<file path="config.mk">
export PLATFORM = ihp-sg13g2
export DESIGN_NAME = seg7_scan_driver_flat
export DESIGN_NICKNAME = d
export VERILOG_FILES = /design/src/rtl/seg7_scan_driver_pkg.sv /design/src/rtl/seg7_scan_driver_if.sv /design/src/rtl/seg7_scan_timer.sv /design/src/rtl/seg7_scan_driver.sv /design/src/flat_wrapper.sv
export SDC_FILE = /design/constraint.sdc
export NUM_CORES = 1
export LEC_CHECK = 0
export ABC_AREA = 1
export ABC_CLOCK_PERIOD_IN_PS = 1300
export BUFFER_PORTS_ARGS = -buffer_cell sg13g2_buf_2
export CORE_ASPECT_RATIO = 0.8
export CORE_MARGIN = 20
export CORE_UTILIZATION = 48
export CTS_BUF_LIST = sg13g2_buf_8 sg13g2_buf_16
export CTS_CLUSTER_DIAMETER = 40
export DETAILED_ROUTE_END_ITERATION = 10
export PLACE_DENSITY = 0.82
export SLEW_MARGIN = 20
export SYNTH_ARGS = -nofsm -noshare
export SYNTH_HDL_FRONTEND = slang
export SYNTH_SLANG_ARGS = --single-unit
</file>
<file path="constraint.sdc">
create_clock -name clk -period 1.3 [get_ports clk]
set_input_delay 0.13 -clock clk [delete_from_list [all_inputs] [get_ports clk]]
set_output_delay 0.13 -clock clk [all_outputs]
set_load 0.005 [all_outputs]
</file>
<file path="src/rtl/seg7_scan_driver_pkg.sv">
// Shared constants, hex-to-seven-segment decode and parameter legality checks
// for the multiplexed seven-segment display path.
package seg7_scan_driver_pkg;

    localparam int unsigned SEG_W        = 7;
    localparam int unsigned MIN_DIGITS   = 2;
    localparam int unsigned MAX_DIGITS   = 8;
    localparam int unsigned MIN_PRESCALE = 2;

    typedef logic [SEG_W-1:0] seg_t;

    localparam seg_t SEG_BLANK = 7'h7F;

    // Active-low {g,f,e,d,c,b,a}; also used by the binary-to-7seg decoder.
    function automatic seg_t hex_to_seg(input logic [3:0] nib);
        seg_t seg;
        case (nib)
            4'h0:    seg = 7'h40;
            4'h1:    seg = 7'h79;
            4'h2:    seg = 7'h24;
            4'h3:    seg = 7'h30;
            4'h4:    seg = 7'h19;
            4'h5:    seg = 7'h12;
            4'h6:    seg = 7'h02;
            4'h7:    seg = 7'h78;
            4'h8:    seg = 7'h00;
            4'h9:    seg = 7'h10;
            4'hA:    seg = 7'h08;
            4'hB:    seg = 7'h03;
            4'hC:    seg = 7'h46;
            4'hD:    seg = 7'h21;
            4'hE:    seg = 7'h06;
            default: seg = 7'h0E;
        endcase
        return seg;
    endfunction

    function automatic bit params_legal(input int unsigned num_digits,
                                        input int unsigned prescale,
                                        input int unsigned blank_cycles);
        return (num_digits >= MIN_DIGITS) && (num_digits <= MAX_DIGITS) &&
               (prescale >= MIN_PRESCALE) && (blank_cycles < prescale);
    endfunction

endpackage

</file>
<file path="src/rtl/seg7_scan_driver_if.sv">
// Host-side load bus and display-side outputs of the seven-segment scan driver.
interface seg7_scan_driver_if #(
    parameter int unsigned NUM_DIGITS = 4
);
    logic                    enable;
    logic                    load;
    logic [4*NUM_DIGITS-1:0] digits_in;
    logic [NUM_DIGITS-1:0]   dp_in;
    logic                    blank_lz;
    logic [6:0]              seg_out;
    logic                    dp_out;
    logic [NUM_DIGITS-1:0]   dig_en;
    logic                    frame_start;

    modport master (
        output enable, load, digits_in, dp_in, blank_lz,
        input  seg_out, dp_out, dig_en, frame_start
    );

    modport slave (
        input  enable, load, digits_in, dp_in, blank_lz,
        output seg_out, dp_out, dig_en, frame_start
    );
endinterface

</file>
<file path="src/rtl/seg7_scan_timer.sv">
// Slot prescaler and digit index counters with blank-window and frame-wrap flags.
module seg7_scan_timer #(
    parameter  int unsigned NUM_DIGITS   = 4,
    parameter  int unsigned PRESCALE     = 50000,
    parameter  int unsigned BLANK_CYCLES = 16,
    localparam int unsigned PS_W         = $clog2(PRESCALE),
    localparam int unsigned IDX_W        = $clog2(NUM_DIGITS)
) (
    input  logic             clk,
    input  logic             clr_n,
    input  logic             enable,
    output logic [IDX_W-1:0] index,
    output logic             in_blank_c,
    output logic             frame_wrap_c
);
    logic [PS_W-1:0] count;
    logic            slot_wrap_c;

    assign slot_wrap_c  = enable && (count == PS_W'(PRESCALE - 1));
    assign frame_wrap_c = slot_wrap_c && (index == IDX_W'(NUM_DIGITS - 1));
    assign in_blank_c   = (count < PS_W'(BLANK_CYCLES));

    // Counters freeze while disabled so scanning resumes mid-slot.
    always_ff @(posedge clk or negedge clr_n) begin
        if (!clr_n) begin
            count <= '0;
            index <= '0;
        end else if (enable) begin
            if (slot_wrap_c) begin
                count <= '0;
                index <= frame_wrap_c ? '0 : index + IDX_W'(1);
            end else begin
                count <= count + PS_W'(1);
            end
        end
    end

endmodule

</file>
<file path="src/rtl/seg7_scan_driver.sv">
// Time-multiplexed seven-segment driver: double-buffered digit word, dead-time
// blanking between slots and optional leading-zero suppression.
module seg7_scan_driver
    import seg7_scan_driver_pkg::*;
#(
    parameter int unsigned NUM_DIGITS   = 4,
    parameter int unsigned PRESCALE     = 50000,
    parameter int unsigned BLANK_CYCLES = 16
) (
    input  logic          clk,
    input  logic          clr_n,
    seg7_scan_driver_if.slave bus
);
    localparam int unsigned IDX_W = $clog2(NUM_DIGITS);

    if (!params_legal(NUM_DIGITS, PRESCALE, BLANK_CYCLES)) begin : g_bad_params
        $error("seg7_scan_driver: illegal NUM_DIGITS/PRESCALE/BLANK_CYCLES");
    end

    typedef logic [NUM_DIGITS-1:0][3:0] nibs_t;

    logic [IDX_W-1:0]      index;
    logic                  in_blank_c;
    logic                  frame_wrap_c;
    nibs_t                 shadow_digits;
    nibs_t                 disp_digits;
    logic [NUM_DIGITS-1:0] shadow_dp;
    logic [NUM_DIGITS-1:0] disp_dp;
    logic                  load_pending;
    logic [NUM_DIGITS-1:0] lz_blank_c;

    seg7_scan_timer #(
        .NUM_DIGITS   (NUM_DIGITS),
        .PRESCALE     (PRESCALE),
        .BLANK_CYCLES (BLANK_CYCLES)
    ) u_timer (
        .clk          (clk),
        .clr_n        (clr_n),
        .enable       (bus.enable),
        .index        (index),
        .in_blank_c   (in_blank_c),
        .frame_wrap_c (frame_wrap_c)
    );

    // Display copies the older shadow at frame wrap; a coincident load stays pending.
    always_ff @(posedge clk or negedge clr_n) begin
        if (!clr_n) begin
            shadow_digits <= '0;
            shadow_dp     <= '0;
            disp_digits   <= '0;
            disp_dp       <= '0;
            load_pending  <= 1'b0;
        end else begin
            if (frame_wrap_c && load_pending) begin
                disp_digits <= shadow_digits;
                disp_dp     <= shadow_dp;
            end
            if (bus.load) begin
                shadow_digits <= nibs_t'(bus.digits_in);
                shadow_dp     <= bus.dp_in;
                load_pending  <= 1'b1;
            end else if (frame_wrap_c) begin
                load_pending  <= 1'b0;
            end
        end
    end

    // Digit i is suppressed when it and every more-significant nibble are zero.
    always_comb begin : lz_mask
        logic run;
        run        = bus.blank_lz;
        lz_blank_c = '0;
        for (int i = int'(NUM_DIGITS) - 1; i > 0; i--) begin
            run           = run && (disp_digits[i] == 4'h0);
            lz_blank_c[i] = run;
        end
    end

    always_ff @(posedge clk or negedge clr_n) begin
        if (!clr_n) begin
            bus.seg_out     <= SEG_BLANK;
            bus.dp_out      <= 1'b1;
            bus.dig_en      <= '1;
            bus.frame_start <= 1'b0;
        end else begin
            bus.frame_start <= frame_wrap_c;
            if (!bus.enable || in_blank_c) begin
                bus.seg_out <= SEG_BLANK;
                bus.dp_out  <= 1'b1;
                bus.dig_en  <= '1;
            end else begin
                bus.seg_out <= lz_blank_c[index] ? SEG_BLANK : hex_to_seg(disp_digits[index]);
                bus.dp_out  <= ~disp_dp[index];
                bus.dig_en  <= ~(NUM_DIGITS'(1) << index);
            end
        end
    end

endmodule

</file>
<file path="src/flat_wrapper.sv">
// flat-port wrapper written by rule: the top's interface ports become plain ports
module seg7_scan_driver_flat import seg7_scan_driver_pkg::*;
#(
    parameter int unsigned NUM_DIGITS   = 4,
    parameter int unsigned PRESCALE     = 50000,
    parameter int unsigned BLANK_CYCLES = 16
)
  (clk, clr_n, bus_enable, bus_load, bus_digits_in, bus_dp_in, bus_blank_lz, bus_seg_out, bus_dp_out, bus_dig_en, bus_frame_start);
  seg7_scan_driver_if #(.NUM_DIGITS(NUM_DIGITS)) bus_i ();
  input  logic clk;
  input  logic clr_n;
  input wire logic [$bits(bus_i.enable)-1:0] bus_enable;
  input wire logic [$bits(bus_i.load)-1:0] bus_load;
  input wire logic [$bits(bus_i.digits_in)-1:0] bus_digits_in;
  input wire logic [$bits(bus_i.dp_in)-1:0] bus_dp_in;
  input wire logic [$bits(bus_i.blank_lz)-1:0] bus_blank_lz;
  output wire logic [$bits(bus_i.seg_out)-1:0] bus_seg_out;
  output wire logic [$bits(bus_i.dp_out)-1:0] bus_dp_out;
  output wire logic [$bits(bus_i.dig_en)-1:0] bus_dig_en;
  output wire logic [$bits(bus_i.frame_start)-1:0] bus_frame_start;
  assign bus_i.enable = bus_enable;
  assign bus_i.load = bus_load;
  assign bus_i.digits_in = bus_digits_in;
  assign bus_i.dp_in = bus_dp_in;
  assign bus_i.blank_lz = bus_blank_lz;
  assign bus_seg_out = bus_i.seg_out;
  assign bus_dp_out = bus_i.dp_out;
  assign bus_dig_en = bus_i.dig_en;
  assign bus_frame_start = bus_i.frame_start;
  seg7_scan_driver #(.NUM_DIGITS(NUM_DIGITS), .PRESCALE(PRESCALE), .BLANK_CYCLES(BLANK_CYCLES)) u_core (.clk(clk), .clr_n(clr_n), .bus(bus_i));
endmodule
</file>
==> results of run 1 <==
[per-stage QoR]
step           std cells  setup WS, ns  TNS [ns]  hold WS (ns)  power (mW)
6_report             479      -0.00111  -0.00111       0.00617        6.31
5_1_grt              479       -0.0750    -0.801       0.00139        6.49
2_1_floorplan        363         0.230         0         0.227        3.49
3_5_place_dp         420      -0.00328  -0.00328         0.288        3.63
3_3_place_gp         420        0.0577         0         0.281        3.61
4_1_cts              461       0.00751         0      0.000607        6.29
[cell usage after synthesis (2+ instances only)]
library cell / n / share of area, %
a21oi_1: 11 / 1.7
buf_1: 6 / 0.73
nor2_2: 2 / 0.37
a22oi_1: 6 / 1.1
nor2_1: 25 / 3.1
inv_1: 57 / 5.2
nand2b_1: 5 / 0.77
xnor2_1: 6 / 1.5
o21ai_1: 52 / 8.0
buf_4: 4 / 0.98
dfrbpq_1: 72 / 60
nand3_1: 11 / 1.7
nor2b_1: 6 / 0.92
nand2_2: 4 / 0.73
nor3_1: 9 / 1.4
and2_1: 2 / 0.31
xor2_1: 4 / 0.98
nor3_2: 4 / 1.1
nand2_1: 70 / 8.6
[layout make-up]
class,count,area [um2],area share (%)
sequential,72,3540,46.3
multi-input combinational,223,2010,26.3
timing repair buffer,101,991,12.9
clock inverter,8,43.5,0.568
inverter,58,319,4.17
clock buffer,17,749,9.78
[power groups by stage]
stage / combinational (mW) / clock (mW) / sequential, mW
global placement: 0.302 / 0 / 3.31
finish: 0.374 / 2.62 / 3.31
floorplan: 0.195 / 0 / 3.30
CTS: 0.347 / 2.65 / 3.29
detailed placement: 0.311 / 0 / 3.32
global route: 0.416 / 2.75 / 3.33
[metal layers]
metal   wire (um)  up-vias  track usage [%]
Metal4        283        0                0
Metal5          0        -                0
Metal2       5540     1166             15.0
Metal3       4760       58             10.6
Metal1          -     1433                -
[kinds of logic (layout without fill, tap and decap cells)]
kind of cell / after synthesis / in the layout / synth area share [%]
compound gates: 69 / 69 / 10.7
xor+xnor: 10 / 10 / 2.45
buf+inv: 68 / 184 / 7.07
flops: 72 / 72 / 59.5
simple gates: 144 / 144 / 20.2
[worst max-delay path: cells and delay by family (launching register included)]
family	cells	cell delay, ns
AOI/OAI and AO/OA	1	0.12
DFF	1	0.21
and+or+nand+nor	5	0.64
buffers and inverters	2	0.19
[sequential cells by signal (all words and copies together), names as in the netlist]
register	count
u_core.disp_dp	4
u_core.bus.dig_en	4
u_core.u_timer.count	16
u_core.u_timer.index	2
u_core.disp_digits	16
u_core.bus.dp_out	1
u_core.bus.seg_out	7
u_core.shadow_dp	4
u_core.load_pending	1
u_core.shadow_digits	16
u_core.bus.frame_start	1
[final timing paths]
| kind | cells past startpoint | end |
|---|---|---|
| setup / recovery | 8 | u_core.disp_digits[11] |
| hold / removal | 3 | u_core.shadow_digits[12] |
| setup reg to reg | 8 | u_core.disp_digits[11] |
| hold reg to reg | 1 | u_core.u_timer.count[0] |
| max in group asynchronous | 3 | u_core.u_timer.count[6] |
| min in group asynchronous | 1 | u_core.shadow_digits[8] |
[timing repair]
item	CTS	global route
hold buffers	16	0
hold endpoints to repair	16	0
resized for setup	1	26
setup buffers	0	18
endpoints found under the setup margin	2	31
pin swaps	0	12
==> metrics.md, run 1 <==
| Metric | Value |
|---|---|
| Sink Count | 72 |
| Gpl congestion | 0.502 |
| Post-Syn Area | 5930 um2 |
| DPL Wire Length | 7320 um |
| Syn. warnings | 1 |
| Initial Util | 50.7% |
| P&R area growth vs syn | 29.2% |
| Setup CP Type | reg2reg |
| Diodes inserted | 0 |
| RSZ-0062 raised after global routing | yes |
| # rows | 25 |
| Main flop type after synthesis | dfrbpq_1 |
| Core box area | 11,700 um2 |
| Post-DP Area | 6400 um2 |
| Sequential power share | 52.5% |
| Clk Latency, worst-skew pair | 0.30 ns |
| F_max | 0.769 GHz |
| Static leakage | 312 nW |
| WL final | 10,600 um |
| Slew headroom | 90.6% |
| Detail Route Antenna Nets | 0 |
| Hold Startpoint | bus_digits_in[12] |
| Arrival time worst endpoint | 1.45 ns |
| Worst Path Max Fanout | 8 |
| I/O Pins | 38 |
| Failing checks | fanout limit, setup timing |
| Commonest non-fill, non-tap cell in the layout | nand2_1 |
| Worst Max-Slew Pin Slew | 0.234 ns |
| Reg clk slew, reported paths | 0.03 ns |
| Setup crit start | u_core.u_timer.count[5] |
| Crit Reg-Reg Startpoint | u_core.u_timer.count[5] |
| Max-fanout violation count | 1 |
| Total CTS buffers | 17 |
| Final hold vios | 0 |
| # Taps | 0 |
| Slowest stage cell, crit path | dfrbpq_1 |
| Worst vdd ir | 15,700 uV |
| Share of layout cells above drive strength 1 | 19.6% |
| IO buf count | 37 |
| DRC | 0 |
| Antenna violations before repair | 0 |
| Max incr delay on CP | 0.21 ns |
| Total GRT Usage | 6.30% |
| Fin crit share | 100% |
| FF+latch count, synth | 72 |
| Die H | 139 um |
| WP data required | 1.45 ns |
| CP Cell Sequence | inv_1 > nand3_1 > nor3_2 > nand2_2 > nor2_2 > nand2_2 > buf_2 > o21ai_1 |
| Combinational fraction of design power | 5.9% |
| CTS H-tree depth | 4 |
| CTS tree | done |
| Avg Inst Size Synth | 16.3 um2 |
| CP Capture Type | flip-flop |
| Commonest cells after routing, fill and taps aside | 66 x nand2_1, 64 x inv_1, 63 x dfrbpq_1 |
| Worst setup margin | -0.00111 ns |
| Crit path top cell by count | nand2_2 |
| GR Overflow Total | 0 |
| Iter 0 DRT Violations | 133 |
| Synth cell types | 26 |
| Via count | 2,657 |
| Finish-stage setup viols | 1 |
| Final #Nets | 498 |
| Clock Skew | 0.00521 ns |
| Part of the power in the clock network | 41.6% |
| Final Util | 65.5% |
| Largest net degree at the start of global routing | 17 |
| Fill cells | 554 |
| Vias per Instance | 5.55 |
| Syn Nets | 388 |
| Routed len/inst | 22.1 um |
| Fin crit period | 1.30 ns |
| Longest Clk Path Bufs | 2 |
| Seq/Total Area, Yosys | 59.5% |
| Reg-to-reg setup timing slack | -0.001 ns |
| Hold crit path type | in2reg |
| Horiz. Die Dim | 164 um |
| Final Slew Violations | 0 |
| Sw Share | 16.7% |
| Die area | 22,900 um2 |
| Setup crit start kind | flip-flop |
| Final instance area | 7660 um2 |
| Drt pass-1 iters | 4 |
| Mapped Cells | 363 |
| Number of global-route vias before repair | 2,643 |
| PwrDens | 824 nW/um2 |
| Max Cap Viol | 0 |
| NetSw | 1.06 mW |
| Pint | 5.25 mW |
| Status | finished with violations |
| Root Driver | buf_8 |
| First-pass GRT wire length | 16,200 um |
Power figures use the tool's default switching activity.
==> run 2, diff against run 1 <==
Settings changed: CORE_MARGIN 20 to not set, CORE_UTILIZATION 48 to 55, PLACE_DENSITY 0.82 to 0.9.
==> metrics.md, run 2 (synthesized netlist as in run 1, its figures left out) <==
| Metric | Value |
|---|---|
| Status | finished with violations (unchanged) |
| Failing checks | fanout limit (was fanout limit, setup timing) |
| Largest net degree at the start of global routing | 17 (unchanged) |
| Vias per Instance | 5.64 (was 5.55) |
| Metal3 wire length | 4400 um (was 4760 um) |
| Static leakage | 250 nW (was 312 nW) |
| P&R area growth vs syn | 27.5% (was 29.2%) |
| DRC | 0 (unchanged) |
| Setup TNS | 0 ns (was -0.00111 ns) |
| Setup WS pre-CTS | -0.0165 ns (was -0.00328 ns) |
| Core box area | 10,500 um2 (was 11,700 um2) |
| Setup crit start kind | flip-flop (unchanged) |
| # rows | 24 (was 25) |
| Worst setup margin | 0.0680 ns (was -0.00111 ns) |
| Commonest non-fill, non-tap cell in the layout | dfrbpq_1 (was nand2_1) |
| DPL Wire Length | 7230 um (was 7320 um) |
| Worst Path Max Fanout | 7 (was 8) |
| Drt pass-1 iters | 4 (unchanged) |
| Total CTS buffers | 17 (unchanged) |
| Antenna violations before repair | 0 (unchanged) |
| Post-DP Area | 6460 um2 (was 6400 um2) |
| WP data required | 1.44 ns (was 1.45 ns) |
| Final instance area | 7560 um2 (was 7660 um2) |
| Final hold vios | 0 (unchanged) |
| Routed len/inst | 21.0 um (was 22.1 um) |
| CTS H-tree depth | 4 (unchanged) |
| Commonest cells after routing, fill and taps aside | 67 x dfrbpq_1, 66 x nand2_1, 64 x inv_1 (was 66 x nand2_1, 64 x inv_1, 63 x dfrbpq_1) |
| Iter 0 DRT Violations | 158 (was 133) |
| Hold crit path type | in2reg (unchanged) |
| CTS tree | done (unchanged) |
| Worst Max-Slew Pin Slew | 0.267 ns (was 0.234 ns) |
| Max Cap Viol | 0 (unchanged) |
| Via count | 2,647 (was 2,657) |
| Largest registers | u_core.disp_digits x16, u_core.shadow_digits x16, u_core.u_timer.count x16 (unchanged) |
| Die H | 128 um (was 139 um) |
| # Taps | 0 (unchanged) |
| Finish-stage setup viols | 0 (was 1) |
| Horiz. Die Dim | 151 um (was 164 um) |
| Fill cells | 431 (was 554) |
| Worst vdd ir | 10,800 uV (was 15,700 uV) |
| Arrival time worst endpoint | 1.37 ns (was 1.45 ns) |
| Total GRT Usage | 7.32% (was 6.30%) |
| Longest Clk Path Bufs | 2 (unchanged) |
| Root Driver | buf_8 (unchanged) |
| Clock Skew | 0.00561 ns (was 0.00521 ns) |
| Die area | 19,300 um2 (was 22,900 um2) |
| Final Slew Violations | 0 (unchanged) |
| Fin crit period | 1.23 ns (was 1.30 ns) |
| Final #Nets | 488 (was 498) |
| Sink Count | 72 (unchanged) |
| F_max | 0.812 GHz (was 0.769 GHz) |
| Reg clk slew, reported paths | 0.03 ns (about the same) |
| CP Capture Type | flip-flop (unchanged) |
| Fin Hold WS | 0.0143 ns (was 0.00617 ns) |
| First-pass GRT wire length | 15,800 um (was 16,200 um) |
| Metal2 WL | 5170 um (was 5540 um) |
| IO buf count | 37 (unchanged) |
| PwrDens | 825 nW/um2 (was 824 nW/um2) |
| Fin crit share | 94.8% (was 100%) |
| Detail Route Antenna Nets | 0 (unchanged) |
| Diodes inserted | 0 (unchanged) |
| WL final | 9860 um (was 10,600 um) |
| Clk Latency, worst-skew pair | 0.29 ns (was 0.30 ns) |
| Initial Util | 56.5% (was 50.7%) |
| Share of layout cells above drive strength 1 | 19.8% (was 19.6%) |
| Setup CP Type | reg2reg (unchanged) |
| Slew headroom | 89.4% (was 90.6%) |
| Number of global-route vias before repair | 2,616 (was 2,643) |
| Gpl congestion | 0.504 (was 0.502) |
| GR Overflow Total | 0 (unchanged) |
| I/O Pins | 38 (unchanged) |
| Metal4 Wirelength | 266 um (was 283 um) |
| Max-fanout violation count | 1 (unchanged) |
-- run 2: cell types whose count changed in the layout (fill, tap and decap cells not counted), sizes merged --
cell | before | now
buf | 102 | 95
dlygate4sd3 | 16 | 13
-- run 2: what timing repair did --
item,in CTS,in global routing
hold buffers,12,1
endpoints found under the setup margin,3,22
setup buffers,2,4
gates resized for setup,3,15
pin swaps,1,4
hold endpoints to repair,12,2
-- run 2: final timing paths --
path,startpoint,endpoint,slack [ns],cells after the start
max,u_core.u_timer.index[0],u_core.bus.seg_out[6],0.07,9
min,bus_digits_in[3],u_core.shadow_digits[3],0.01,3
max reg2reg,u_core.u_timer.index[0],u_core.bus.seg_out[6],0.07,9
min reg2reg,u_core.u_timer.count[5],u_core.u_timer.count[5],0.29,1
max in group asynchronous,clr_n,u_core.bus.dig_en[3],0.79,3
min in group asynchronous,clr_n,u_core.shadow_digits[3],0.09,1
-- run 2: cell type report --
class	instances	area (um2)	area share, %
clock inverters	8	43.5	0.576
multi-input cells	223	2020	26.7
clock buffers	17	749	9.91
inverters	58	319	4.22
flip-flops and latches	72	3540	46.8
repair buffers	91	893	11.8
-- run 2: where the power goes --
part / switching (mW) / total (mW) / internal [mW]
clock network: 0.732 / 2.59 / 1.86
registers: 0.0808 / 3.30 / 3.22
logic: 0.189 / 0.352 / 0.163
-- run 2: worst max-delay path: stages, from the launching register on --
cell	delay, ns
dfrbpq_2	0.22
inv_2	0.06
nor2_2	0.06
nand2_1	0.04
o21ai_1	0.06
nor3_2	0.23
nor2_1	0.13
nor2_1	0.11
nor3_1	0.06
nor3_1	0.11
-- run 2: per-layer routing --
layer / GRT usage [%] / vias up / part of all wire, %
Metal1: - / 1420 / -
Metal2: 18.3 / 1171 / 52
Metal5: 0 / - / 0.16
Metal4: 0 / 2 / 2.7
Metal3: 11.7 / 54 / 45
-- run 2: per-stage QoR --
step                      power, mW  cells  util, %
final                          6.24    469     72.0
after CTS                      6.26    464     71.2
after global placement         3.61    425     61.5
after floorplan                3.49    363        -
after global routing           6.42    469     72.0
after detailed placement       3.63    425     61.5
==> run 3, diff against run 2 <==
Settings changed: CTS_BUF_LIST sg13g2_buf_8 sg13g2_buf_16 to not set.
==> metrics.md, run 3 (synthesized netlist as in run 1, its figures left out) <==
| Metric | Value |
|---|---|
| Status | finished with violations (unchanged) |
| Failing checks | fanout limit (unchanged) |
| Power consumption | 5.21 mW (was 6.24 mW) |
| # Taps | 0 (unchanged) |
| Worst Max-Slew Pin Slew | 0.214 ns (was 0.267 ns) |
| Final hold vios | 0 (unchanged) |
| DRC | 0 (unchanged) |
| Setup WS pre-CTS | -0.0165 ns (unchanged) |
| RSZ-0062 raised after global routing | yes |
| Non-Filler Instances | 487 (was 469) |
| IO buf count | 37 (unchanged) |
| Via count | 2,724 (was 2,647) |
| Static leakage | 249 nW (was 250 nW) |
| Initial Util | 56.5% (unchanged) |
| CTS tree | done (unchanged) |
| Setup CP Type | reg2reg (unchanged) |
| Commonest cells after routing, fill and taps aside | 68 x dfrbpq_1, 67 x nand2_1, 64 x inv_1 (was 67 x dfrbpq_1, 66 x nand2_1, 64 x inv_1) |
| Worst Path Max Fanout | 7 (unchanged) |
| Worst setup margin | 0.0837 ns (was 0.0680 ns) |
| Gpl congestion | 0.504 (unchanged) |
| Largest registers | u_core.disp_digits x16, u_core.shadow_digits x16, u_core.u_timer.count x16 (unchanged) |
| Clk Latency, worst-skew pair | 0.33 ns (was 0.29 ns) |
| Total CTS buffers | 17 (unchanged) |
| Metal4 Wirelength | 451 um (was 266 um) |
| Fin crit share | 93.6% (was 94.8%) |
| Setup crit start | u_core.u_timer.index[0] (unchanged) |
| DPL Wire Length | 7230 um (unchanged) |
| F_max | 0.822 GHz (was 0.812 GHz) |
| I/O Pins | 38 (unchanged) |
| Finish-stage setup viols | 0 (unchanged) |
| # rows | 24 (unchanged) |
| Arrival time worst endpoint | 1.43 ns (was 1.37 ns) |
| Reg clk slew, reported paths | 0.03 ns (about the same) |
| Metal3 wire length | 4500 um (was 4400 um) |
| Share of layout cells above drive strength 1 | 18.9% (was 19.8%) |
| Horiz. Die Dim | 151 um (unchanged) |
| Total GRT Usage | 7.54% (was 7.32%) |
| WL final | 10,400 um (was 9860 um) |
| CP Capture Type | flip-flop (unchanged) |
| Clock Skew | 0.0115 ns (was 0.00561 ns) |
| First-pass GRT wire length | 16,200 um (was 15,800 um) |
| Crit Reg-Reg Startpoint | u_core.u_timer.index[0] (unchanged) |
| Final #Nets | 506 (was 488) |
| Root Driver | buf_4 (was buf_8) |
| P&R area growth vs syn | 25.7% (was 27.5%) |
| PwrDens | 699 nW/um2 (was 825 nW/um2) |
| CTS H-tree depth | 4 (unchanged) |
| Max Cap Viol | 0 (unchanged) |
| Drt pass-1 iters | 4 (unchanged) |
| Detail Route Antenna Nets | 0 (unchanged) |
| Longest Clk Path Bufs | 2 (unchanged) |
| Largest net degree at the start of global routing | 17 (unchanged) |
| Sink Count | 72 (unchanged) |
| Max-fanout violation count | 1 (unchanged) |
| GR Overflow Total | 0 (unchanged) |
| Worst vdd ir | 5450 uV (was 10,800 uV) |
| Die H | 128 um (unchanged) |
| Antenna violations before repair | 0 (unchanged) |
| Routed len/inst | 21.3 um (was 21.0 um) |
| Placed insts | 425 (unchanged) |
| Commonest non-fill, non-tap cell in the layout | dfrbpq_1 (unchanged) |
| Number of global-route vias before repair | 2,694 (was 2,616) |
| Iter 0 DRT Violations | 169 (was 158) |
| Fin crit period | 1.22 ns (was 1.23 ns) |
| WP data required | 1.51 ns (was 1.44 ns) |
| Final Slew Violations | 0 (unchanged) |
| Metal2 WL | 5440 um (was 5170 um) |
| Core box area | 10,500 um2 (unchanged) |
| Fin Hold WS | 0.0477 ns (was 0.0143 ns) |
| Setup crit start kind | flip-flop (unchanged) |
| Vias per Instance | 5.59 (was 5.64) |
| Diodes inserted | 0 (unchanged) |
| Hold crit path type | in2async (was in2reg) |
| Die area | 19,300 um2 (unchanged) |
| Slew headroom | 91.5% (was 89.4%) |
run 3: changes by cell type in the layout (fill, tap and decap cells not counted), sizes merged:
cell | previous run | this run
dlygate4sd3 | 13 | 25
buf | 95 | 101
run 3: metal layers:
metal	vias up	GRT usage, %	share of wire [%]
Metal3	75	11.8	43
Metal1	1449	-	-
Metal4	0	0.144	4.3
Metal5	-	0	0
Metal2	1200	19.0	52
run 3: worst max-delay path, stage by stage, from the launching register on:
cell	delay [ns]
dfrbpq_2	0.23
inv_2	0.06
nor2_2	0.10
nand2_1	0.07
o21ai_1	0.07
nor3_2	0.06
buf_8	0.08
buf_2	0.09
nor2_1	0.11
nand2_2	0.07
o21ai_1	0.10
nor2_1	0.04
run 3: layout make-up:
type                            count  area, um2
Sequential cell                    72       3530
Fill cell                         440       3040
Multi-Input combinational cell    223       2010
Timing Repair Buffer              109       1150
Clock buffer                       17        392
Inverter                           58        319
Clock inverter                      8       43.5
run 3: report_power, final:
group / switching, mW / internal (mW)
Combinational: 0.194 / 0.188
Clock: 0.593 / 0.944
Sequential: 0.0788 / 3.21
run 3: what timing repair did:
item | in CTS | in global routing
setup buffers | 1 | 11
pin swaps | 1 | 9
hold buffers | 25 | 0
setup endpoints to repair | 3 | 24
hold endpoints to repair | 21 | 0
gates resized for setup | 1 | 14
run 3: final timing paths:
kind,to,slack (ns),cells after the start
max in group asynchronous,u_core.bus.dig_en[0],0.82,3
setup / recovery,u_core.bus.seg_out[3],0.08,11
setup reg to reg,u_core.bus.seg_out[3],0.08,11
hold reg to reg,u_core.disp_dp[0],0.29,2
min in group clk,u_core.shadow_digits[12],0.11,3
hold / removal,u_core.shadow_digits[3],0.05,1
run 3: metrics by stage:
| step | instance area, um2 | utilization (%) | TNS, ns |
|---|---|---|---|
| global route | 7450 | 71.0 | -0.0747 |
| global placement | 6460 | 61.5 | 0 |
| floorplan | 5930 | - | 0 |
| CTS | 7310 | 69.7 | -0.00867 |
| finish | 7450 | 71.0 | 0 |
| detailed placement | 6460 | 61.5 | -0.0236 |
